File: src/rtl/add_serial_pkg.sv
// add_serial_pkg: shared FSM states, counter sizing and saturation limits for add_serial
package add_serial_pkg;
    typedef enum logic [1:0] {IDLE, SHIFT, DONE} state_t;

    function automatic int clog2(input int v);
        int r;
        r = 0;
        while ((1 << r) < v) r++;
        return r;
    endfunction

    function automatic int sat_max(input int w);
        return (1 << (w - 1)) - 1;
    endfunction

    function automatic int sat_min(input int w);
        return -(1 << (w - 1));
    endfunction
endpackage

File: src/rtl/fa_bit.sv
// fa_bit: combinational 1-bit full adder
module fa_bit (
    input  logic a,
    input  logic b,
    input  logic cin,
    output logic s,
    output logic cout
);
    assign s    = a ^ b ^ cin;
    assign cout = (a & b) | (cin & (a ^ b));
endmodule

File: src/rtl/add_serial.sv
// add_serial: bit-serial signed adder, LSB first, with overflow flag.
// Define ADD_SERIAL_SATURATE_EN to clamp the sum on overflow instead of wrapping.
module add_serial
    import add_serial_pkg::*;
#(
    parameter int WIDTH = 6
) (
    input  logic             clk,
    input  logic             rst_n,
    input  logic             in_valid,
    output logic             in_ready,
    input  logic [WIDTH-1:0] a,
    input  logic [WIDTH-1:0] b,
    output logic             out_valid,
    input  logic             out_ready,
    output logic [WIDTH-1:0] sum,
    output logic             overflow
);
    localparam int CW = clog2(WIDTH);
`ifdef ADD_SERIAL_SATURATE_EN
    localparam logic [WIDTH-1:0] SAT_P = WIDTH'(sat_max(WIDTH));
    localparam logic [WIDTH-1:0] SAT_N = WIDTH'(sat_min(WIDTH));
`endif

    state_t           state;
    logic [WIDTH-1:0] ra, rb;
    logic [CW-1:0]    cnt;
    logic             carry, s, co;
    logic [WIDTH-1:0] sum_next;

    fa_bit u_fa (.a(ra[0]), .b(rb[0]), .cin(carry), .s(s), .cout(co));

    assign sum_next = {s, sum[WIDTH-1:1]};

    always_ff @(posedge clk) begin
        if (!rst_n) begin
            state     <= IDLE;
            in_ready  <= 1'b1;
            out_valid <= 1'b0;
            sum       <= '0;
            overflow  <= 1'b0;
            cnt       <= '0;
            carry     <= 1'b0;
        end else begin
            case (state)
                IDLE: if (in_valid) begin
                    ra       <= a;
                    rb       <= b;
                    carry    <= 1'b0;
                    cnt      <= '0;
                    in_ready <= 1'b0;
                    state    <= SHIFT;
                end
                SHIFT: begin
                    ra    <= ra >> 1;
                    rb    <= rb >> 1;
                    carry <= co;
                    cnt   <= cnt + 1'b1;
                    sum   <= sum_next;
                    // last bit: carry holds the carry into the MSB, co the carry out
                    if (cnt == CW'(WIDTH - 1)) begin
                        overflow  <= carry ^ co;
`ifdef ADD_SERIAL_SATURATE_EN
                        sum       <= (carry ^ co) ? (ra[0] ? SAT_N : SAT_P) : sum_next;
`endif
                        out_valid <= 1'b1;
                        state     <= DONE;
                    end
                end
                DONE: if (out_ready) begin
                    out_valid <= 1'b0;
                    in_ready  <= 1'b1;
                    state     <= IDLE;
                end
                default: state <= IDLE;
            endcase
        end
    end
endmodule

File: config.mk
export PLATFORM = ihp-sg13g2
export DESIGN_NAME = add_serial
export DESIGN_NICKNAME = d
export VERILOG_FILES = /design/src/rtl/add_serial_pkg.sv /design/src/rtl/fa_bit.sv /design/src/rtl/add_serial.sv
export SDC_FILE = /design/constraint.sdc
export NUM_CORES = 1
export LEC_CHECK = 0
export BUFFER_PORTS_ARGS = -buffer_cell sg13g2_buf_2
export CAP_MARGIN = 20
export CORE_MARGIN = 24
export CORE_UTILIZATION = 41
export DETAILED_ROUTE_END_ITERATION = 8
export PLACE_DENSITY = 0.63
export SLEW_MARGIN = 40
export SYNTH_ARGS = -nofsm -noshare
export SYNTH_HDL_FRONTEND = slang
export SYNTH_HIERARCHICAL = 1
export SYNTH_SLANG_ARGS = --single-unit
File: constraint.sdc
create_clock -name clk -period 2.72 [get_ports clk]
set_clock_uncertainty 0.2 [all_clocks]
set_input_delay 0 -clock clk [delete_from_list [all_inputs] [get_ports clk]]
set_output_delay 0 -clock clk [all_outputs]
set_load 0.005 [all_outputs]
[Word-level counts from Yosys, hierarchy flattened]
Index checks and enable logic that the tools add are counted.
Operators by class
  add/sub/neg operators: 1
  equal/unequal tests: 6
  mux-type cells: 17
  bitwise logic cells: 6
  reductions and logical operators: 10
Operators with widths (count)
  $pmux 6 s2: 2
  $mux 6: 2
  $reduce_and 3->1: 4
  $mux 2: 3
  $ne 2x2->1 const B: 3
  $pmux 1 s2: 3
  $pmux 2 s3: 1
  $pmux 3 s2: 1
  $reduce_bool 2->1: 3
  $mux 1: 4
  $reduce_and 2->1: 2
  $add 3x1->3 const B: 1
  $eq 3x3->1 const B: 1
  $mux 3: 1
  $xor 1x1->1: 3
  $and 1x1->1: 2
  $eq 2x1->1 const B: 1
  $eq 2x2->1 const B: 1
  $logic_not 2->1: 1
  $or 1x1->1: 1
Storage, ports and cells
  register bits: 27
  output and inout port bits: 9

[Logic depth before layout (Yosys ltp)]
Gate-level depths: netlist of the first run.
  depth after elaboration: 4
  depth in mapped cells: 5
  depth with buffers taken out: 5

[Cells and area by module]
Netlist of the first run, hierarchy kept.
By module, submodules not included
  add_serial: instances 1, cells each 124, area each 2449.4 sq um, seq. area each 1322.7 sq um
  fa_bit: instances 1, cells each 5, area each 52.6 sq um, seq. area each 0.0 sq um

[Worst setup path after synthesis of the first run]
OpenSTA, ideal clock, no wires.
  path type: register to register
  start point: register state[1]
  end point: register rb[0]
  setup time: 0.122 ns
  data arrival time: 0.782 ns
  required time: 2.398 ns
  setup slack: 1.616 ns
  stages on the path, launching flop included: 6
  path buffers: 2
  period minus slack after synthesis: 1.104 ns
  path through: dfrbpq_1 > nand2b_1 > buf_4 > buf_2 > mux2_1 > mux2_1
Between the ends
  cells in the longest elaborated chain, start to end: 3
  elaborated cells on any way between the ends: 6
  classes of those cells: eq/ne (2); mux (1); reduce/logical (3)
RTL lines
  start: declaration: line add_serial.sv:25  | state_t state;
  start signal: assignment: line add_serial.sv:37  | state <= IDLE;
  start signal: assignment: line add_serial.sv:52  | state <= SHIFT;
  start signal: assignment: line add_serial.sv:67  | state <= DONE;
  $eq 2x1->1 or $logic_not 2->1 (tied branches): line add_serial.sv:45  | case (state)
  $reduce_bool 2->1 (no line) or $ne 2x2->1 (tied branches)
  $reduce_and 3->1 (no line)
  end signal: assignment: line add_serial.sv:56  | rb <= rb >> 1;
  end: declaration: line add_serial.sv:26  | logic [WIDTH-1:0] ra, rb;
Several ways; a longest one is shown, not always the timed one.
A chain may end at the register's enable or synchronous reset.

[Worst setup path in the final report of the first run]
  start point: input rst_n
  end point: register rb[5]
Between the ends
  cells in the longest elaborated chain, start to end: 1
RTL lines
  start: declaration: line add_serial.sv:9  | input logic rst_n,
  $reduce_and 3->1 (no line)
No other way between the ends.

==> flow_summary.ini, run 1 <==
[status]
status = complete, no violations

[critical_path]
crit_type = input pin to register
r2r-end = rb[5]
path_cells = dlygate4sd3_1 > buf_2 > nor2b_1 > nand3_1 > dlygate4sd3_1 > o21ai_1 > dlygate4sd3_1
arrival_ns = 1.60
max_stage_delay_ns = 0.40
rr_startpoint = state[1]
crit_top_cell = dlygate4sd3_1
path_max_fanout = 7
critPathCaptureType = register
slowest_stage = dlygate4sd3_1
start_kind = input pin
r2r_cells = 5
r2r_setup_slack_ns = 1.07
required_ns = 2.60
startpoint = rst_n
setup.worst_path.end = rb[5]

[timing]
maxSlewViolCount = 0
fanout_violations = 0
worstMarginPinSlew_ns = 0.284
setup_viol = 0
hold_viol = 0
relSlewSlack_pct = 88.7
fin_crit_sh_pct = 63.1
setup_tns_ns = 0
min_period_ns = 1.72
rsz0062_at_grt = no
fmax_ghz = 0.582

[logic_synthesis]
yosysSeqAreaShare_pct = 52.9
synth-main-ff-cell = dfrbpq_1
yosysWarnings = 4
synth_largest_area_cell = dfrbpq_1
synth_top_area_share_pct = 52.9
synth_commonest_cells = dfrbpq_1, mux2_1, nand2_1
syn_inst = 129
netlist_area_um2 = 2500
synth_most_common_cell = dfrbpq_1
ys_types = 23
syn_avg_cell_area_um2 = 19.4
synth-seq-cells = 27
ys_top_cells_by_area = dfrbpq_1, mux2_1, a21oi_1, nand2_1, o21ai_1

[die]
start_util_pct = 42.6
chipWidth_um = 126
dieHeight_um = 126
ios = 25
num_rows = 20
dieArea_um2 = 15900
design.core.area_um2 = 5880
tapCellCount = 0

[hold_path]
min-delay-start = sum[0]
worstHoldPathType = register to register

[detailed_routing]
dr.pass1.iters = 4
antenna_left = 0
drt_iter0_drc = 66
routed_wl_um = 4260
wl_per_cell_um = 20.8
viasPerCell = 5.03
vias = 1032
route.detailed.drc = 0

[cells_and_area]
antenna_cells = 0
instances_no_fill = 205
multi_input_area_um2 = 1010
drive_above_1_share_pct = 15.1
final-seq-area_um2 = 1320
area_growth_pct = 28.9
fill_cells = 337
fin_util_pct = 54.9
final_nets = 222

[placement]
port_buffers = 24
dp_hpwl_um = 3230
place_inst = 179
gp_congestion = 0.488

[power]
ir_drop_v = 0.00162
leakagePower_uw = 0.182
power_density_nw_per_um2 = 272

[job]
maxCapViolations = 0

[global_route]
gr-total-overflow = 0
grt_pass1_wl_um = 6860
grt_pass1_vias = 1127
grt_max_degree = 9
antenna_found_initial = 0
grt_use_total_pct = 3.90

[clock_network]
clockBufferDepth = 2
clock_latency_ns = 0.20
cts_tree = done
numCtsBuffers = 5
cts_root_buf = buf_4
clkTransAtPathRegs_ns = 0.05
h-tree-depth = 2
cts_sinks = 27
## worst max-delay path: cells and delay by family
family / cells / cell delay, ns
buf+inv: 4 / 1.24
simple gates: 2 / 0.27
compound gates: 1 / 0.09
## cell usage in the layout (no fill, tap or decap), drive strengths merged, types with 2 or more instances in the layout
| cell type | n |
|---|---|
| nand3 | 4 |
| nor2 | 5 |
| xnor2 | 3 |
| dlygate4sd3 | 20 |
| mux2 | 22 |
| and2 | 3 |
| buf | 36 |
| tiehi | 27 |
| inv | 5 |
| nand2b | 4 |
| nor2b | 5 |
| o21ai | 9 |
| a22oi | 2 |
| nand3b | 2 |
| a21oi | 14 |
| dfrbpq | 27 |
| nand2 | 16 |
## final cells by class
cell class | count | area share, %
tie cells | 27 | 6.07
repair buffers | 51 | 18.4
clock buffers | 5 | 2.25
flip-flops and latches | 27 | 41.0
multi-input cells | 90 | 31.4
clock inverters | 1 | 0.169
inverters | 4 | 0.675
## sequential cells by signal (all words and copies together) (netlist names)
signal and count:
ra 6, rb 6, sum 6, cnt 3, state 2, carry 1
in_ready 1, out_valid 1, overflow 1
## worst min path at each step
| stage | end | cells after the start |
|---|---|---|
| after detailed placement | rb[5] | 3 |
| after floorplan | in_ready | 1 |
| after global routing | sum[2] | 2 |
| after global placement | ra[5] | 3 |
| final | sum[0] | 2 |
| after CTS | sum[3] | 2 |
## metal layers
metal / part of all wire [%] / track usage [%] / routed length, um
Metal2: 58 / 10.2 / 2480
Metal4: 0.66 / 0 / 28
Metal3: 41 / 5.93 / 1750
Metal5: 0 / 0 / 0
## logic make-up (layout without fill, tap and decap cells)
kind of cell | count (synthesis) | after routing | synth area share (%)
xor gates and xnor gates | 3 | 3 | 1.74
AOI/OAI and AO/OA | 25 | 25 | 9.21
other | 1 | 27 | 0.290
muxes | 22 | 22 | 16.0
and+or+nand+nor | 40 | 40 | 13.6
DFF | 27 | 27 | 52.9
buffers and inverters | 11 | 61 | 6.38
## repair_timing
item,CTS,global route
gates resized for setup,0,0
hold endpoints to repair,20,0
setup buffers,0,0
hold buffers,20,0
## per-stage QoR
step                instance area, um^2  hold WS (ns)  worst slack (ns)  power, uW
global placement                   2820       -0.0192              1.43        710
detailed placement                 2820       -0.0211              1.43        714
CTS                                3230         0.117              1.04        885
global route                       3230         0.131             0.918        915
finish                             3230         0.113              1.00        878
floorplan                          2690        -0.135              1.62        692
## report_power, final
group | switching, uW | internal, uW | total (uW)
Clock | 81.5 | 69.1 | 151
Sequential | 20.6 | 592 | 612
Combinational | 42.1 | 73.4 | 115
Total | 144 | 734 | 878
Power figures use the tool's default switching activity.
==> run 2: changes to the inputs <==
clock period = 1.6 ns   (was 2.72 ns; I/O delays follow)
==> flow_summary.ini, run 2 (synthesized netlist as in run 1, its figures left out) <==
[status]
status = complete, no violations

[clock_network]
cts_tree = done
cts_setup_buffers = 0
numCtsBuffers = 5
clock_latency_ns = 0.20
clkTransAtPathRegs_ns = 0.05
h-tree-depth = 2
clockBufferDepth = 2
cts_sinks = 27
cts_root_buf = buf_4

[cells_and_area]
layout_commonest_cell = tiehi
top_regs = ra (6), rb (6), sum (6)
area_growth_pct = 28.7
antenna_cells = 0
layout_common_cells = tiehi, dfrbpq_1, buf_2
drive_above_1_share_pct = 16.1
fin_area_um2 = 3220
fin_util_pct = 54.8
final_nets = 222
fill_cells = 342

[critical_path]
r2r_setup_slack_ns = 0.07
critPathCaptureType = register
setup.worst_path.end = rb[5]
path_max_fanout = 7
crit_type = register to register
start_kind = register
r2r-end = rb[5]
required_ns = 1.48
startpoint = state[1]
rr_startpoint = state[1]
r2r_cells = 5
arrival_ns = 1.41

[global_route]
antenna_found_initial = 0
grt_pass1_vias = 1092
grt_use_total_pct = 3.82
grt_max_degree = 9
gr-total-overflow = 0
grt_pass1_wl_um = 6650

[placement]
port_buffers = 24
gp_congestion = 0.485
dp_hpwl_um = 3100
placed_area_um2 = 2830

[die]
dieArea_um2 = 15900
ios = 25
tapCellCount = 0
num_rows = 20
chipWidth_um = 126
start_util_pct = 42.6
dieHeight_um = 126
design.core.area_um2 = 5880

[timing]
relSlewSlack_pct = 90.0
rsz0062_at_grt = no
min_period_ns = 1.53
setup_tns_ns = 0
fmax_ghz = 0.654
holdWs_ns = 0.102
worstMarginPinSlew_ns = 0.251
hold_viol = 0
fanout_violations = 0
fin_crit_sh_pct = 95.6
maxSlewViolCount = 0
setup_viol = 0

[detailed_routing]
wl_metal4_um = 26
antenna_left = 0
wl_per_cell_um = 20.0
vias = 1014
viasPerCell = 4.95
routed-wl-metal3_um = 1660
metal2_length_um = 2430
dr.pass1.iters = 4
route.detailed.drc = 0
routed_wl_um = 4110
drt_iter0_drc = 50

[power]
ir_drop_v = 0.00394
power_density_nw_per_um2 = 464
leakagePower_uw = 0.182

[job]
maxCapViolations = 0

[hold_path]
worstHoldPathType = register to register
==> run 2: changes by cell type in the layout (fill, tap and decap cells not counted) <==
| cell | delta |
|---|---|
| dfrbpq_2 | +1 |
| dlygate4sd3_1 | -1 |
| buf_2 | +1 |
| dfrbpq_1 | -1 |
==> run 2: what timing repair did <==
action / in CTS / in global routing
endpoints found under the setup margin: 0 / 2
gates resized for setup: 0 / 1
hold buffers: 20 / 0
hold endpoints to repair: 20 / 0
==> run 2: cell type report <==
cell class              instances  area [um^2]  share of cell area (%)
multi-input cells              90         1010                    31.4
tie cells                      27          196                    6.08
inverters                       4         21.8                   0.676
flip-flops and latches         27         1320                    41.1
clock buffers                   5         72.6                    2.25
repair buffers                 51          588                    18.3
clock inverters                 1         5.44                   0.169
==> run 2: through the flow <==
step           std cells  worst slack (ns)  total power, uW
2_1_floorplan        155             0.496             1180
3_3_place_gp         180             0.340             1210
3_5_place_dp         180             0.331             1210
4_1_cts              206            0.0351             1510
5_1_grt              205            0.0299             1560
6_report             205            0.0699             1500
==> run 2: how the worst min path moves through the flow <==
| stage | startpoint | slack (ns) | end | cells past startpoint |
|---|---|---|---|---|
| floorplan | rst_n | -0.13 | in_ready | 1 |
| global placement | b[5] | -0.02 | rb[5] | 3 |
| detailed placement | a[5] | -0.02 | ra[5] | 3 |
| CTS | sum[0] | 0.11 | sum[0] | 2 |
| global route | sum[3] | 0.12 | sum[2] | 2 |
| finish | sum[0] | 0.10 | sum[0] | 2 |
==> run 2: power by group <==
group | internal [uW] | switching, uW
Combinational | 125 | 71.5
Sequential | 1010 | 33.6
Clock | 118 | 143
Total | 1250 | 248
==> run 2: critical path, stage by stage, from the launching register on <==
cell	delay (ns)
dfrbpq_2	0.21
nor2b_1	0.08
nand3_1	0.08
dlygate4sd3_1	0.38
o21ai_1	0.08
dlygate4sd3_1	0.37
==> run 2: metal layers <==
layer / vias up / GRT usage, % / share of wire, %
Metal4: 0 / 0 / 0.63
Metal3: 8 / 5.82 / 40
Metal5: - / 0 / 0
Metal2: 423 / 9.94 / 59
Metal1: 583 / - / -
==> run 3: changes to the inputs <==
PLACE_DENSITY = 0.64   (was 0.63)
SETUP_SLACK_MARGIN = 0.5   (was not set)
SYNTH_HIERARCHICAL = not set   (was 1)
==> flow_summary.ini, run 3 <==
[die]
dieHeight_um = 123
chipWidth_um = 123
dieArea_um2 = 15200
num_rows = 19
ios = 25
design.core.area_um2 = 5410
start_util_pct = 43.0
tapCellCount = 0

[critical_path]
critPathCaptureType = register
setup.worst_path.end = rb[2]
crit_type = input pin to register
r2r_setup_slack_ns = 0.54
path_cells = dlygate4sd3_1 > buf_2 > inv_1 > nor2_2 > buf_8 > mux2_1
startpoint = rst_n
r2r_cells = 5
start_kind = input pin
crit_family = buffers and inverters
worst-path-buf-inv = 4
rr_startpoint = state[1]
path_max_fanout = 7
r2r-end = rb[1]
slowest_stage = dlygate4sd3_1
max_stage_delay_ns = 0.35
required_ns = 1.48
arrival_ns = 0.94
crit_cells = 6

[detailed_routing]
dr.pass1.iters = 4
routed_wl_um = 3980
vias = 983
viasPerCell = 4.99
route.detailed.drc = 0
drt_iter0_drc = 52
antenna_left = 0
wl_per_cell_um = 20.2

[global_route]
grt_max_degree = 9
grt_use_total_pct = 3.68
antenna_found_initial = 0
gr-total-overflow = 0
grt_pass1_wl_um = 6240
grt_pass1_vias = 1030

[logic_synthesis]
synth_largest_area_cell = dfrbpq_1
netlist_area_um2 = 2330
synth.mux.area_fraction_pct = 17.1
synth-seq-cells = 27
synth-main-ff-cell = dfrbpq_1
synth_compound_area_share_pct = 7.16
synth_comb_area_leader = multiplexers
syn_inst = 118
yosysSeqAreaShare_pct = 56.8
syn_avg_cell_area_um2 = 19.7
synth_simple_gate_area_share_pct = 13.5
ys_types = 21
ys_top_cells_by_area = dfrbpq_1, mux2_1, nand2_1, a21oi_1, nor2_1
synth_top_area_share_pct = 56.8
yosys.area_share.xor_xnor_pct = 1.87
synth_most_common_cell = dfrbpq_1
yosysWarnings = 1
synth_commonest_cells = dfrbpq_1, mux2_1, nand2_1

[cells_and_area]
top_regs = ra (6), rb (6), sum (6)
layout_commonest_cell = tiehi
final_nets = 214
drive_above_1_share_pct = 20.8
final-seq-area_um2 = 1320
multi_input_area_um2 = 933
antenna_cells = 0
layout_common_cells = tiehi, dfrbpq_1, buf_2
fill_cells = 294
area_growth_pct = 36.9

[timing]
setup_viol = 0
setup_tns_ns = 0
fin_crit_sh_pct = 66.2
fanout_violations = 0
min_period_ns = 1.06
hold_viol = 0
fmax_ghz = 0.944
maxSlewViolCount = 0
worstMarginPinSlew_ns = 0.149
relSlewSlack_pct = 94.1
rsz0062_at_grt = yes

[clock_network]
numCtsBuffers = 5
cts_tree = done
h-tree-depth = 2
clock_latency_ns = 0.19
clockBufferDepth = 2
cts_sinks = 27
clkTransAtPathRegs_ns = 0.05
cts_root_buf = buf_4

[hold_path]
worstHoldPathType = register to register

[power]
leakagePower_uw = 0.160
ir_drop_v = 0.00342
fin_total_pwr_uw = 1490
power_density_nw_per_um2 = 467

[placement]
dp_hpwl_um = 2880
gp_congestion = 0.504
port_buffers = 24

[status]
status = complete, no violations

[job]
maxCapViolations = 0
==> run 3: cells by family after synthesis <==
| kind of cell | Yosys count |
|---|---|
| buffers and inverters | 9 |
| muxes | 22 |
| other | 1 |
| xor gates and xnor gates | 3 |
| AOI/OAI and AO/OA | 18 |
| and+or+nand+nor | 38 |
| DFF | 27 |
==> run 3: worst register-to-register path, delay by kind of cell, from the launching register on <==
family / cells / stage delay [ns]
muxes: 2 / 0.23
buffers and inverters: 2 / 0.18
DFF: 1 / 0.20
and+or+nand+nor: 1 / 0.14
==> run 3: area by class of cell <==
| cell class | instances | area share, % |
|---|---|---|
| clock buffer | 5 | 2.28 |
| clock inverter | 1 | 0.171 |
| timing repair buffer | 51 | 19.8 |
| sequential | 27 | 41.5 |
| inverter | 5 | 0.853 |
| tie | 27 | 6.14 |
| multi-input combinational | 81 | 29.2 |
==> run 3: how the worst min path moves through the flow <==
stage / start / end / slack, ns / cells past startpoint
floorplan: rst_n / in_ready / -0.13 / 1
finish: sum[0] / sum[0] / 0.10 / 2
detailed placement: rst_n / in_ready / -0.05 / 2
CTS: rst_n / in_ready / 0.1 / 3
global route: rst_n / in_ready / 0.10 / 3
global placement: rst_n / in_ready / -0.06 / 2
==> run 3: what timing repair did <==
action / 4_1_cts / 5_1_grt
hold buffers: 15 / 0
setup buffers: 4 / 3
pin swaps: 1 / 2
endpoints found under the hold margin: 18 / 0
setup endpoints to repair: 23 / 25
gates resized for setup: 3 / 9
gates cloned: 0 / 0
==> run 3: through the flow <==
stage | hold WS (ns) | util [%] | instance area [um^2] | worst slack, ns | instances
floorplan | -0.135 | - | 2520 | 0.518 | 144
global placement | -0.0551 | 50.4 | 2730 | 0.318 | 169
detailed placement | -0.0535 | 50.4 | 2730 | 0.286 | 169
CTS | 0.0965 | 57.4 | 3110 | 0.507 | 194
global route | 0.101 | 58.9 | 3190 | 0.468 | 197
finish | 0.103 | 58.9 | 3190 | 0.540 | 197
==> run 3: layer usage <==
layer	track usage (%)	vias up	wire length [um]
Metal5	0	-	0
Metal3	5.46	14	1590
Metal4	0	0	82
Metal2	9.78	412	2310
Metal1	-	557	-
==> run 3: power by group <==
| group | switching (uW) | internal (uW) | total, uW |
|---|---|---|---|
| clock network | 133 | 117 | 251 |
| registers | 33.7 | 1010 | 1040 |
| logic | 71.9 | 126 | 198 |
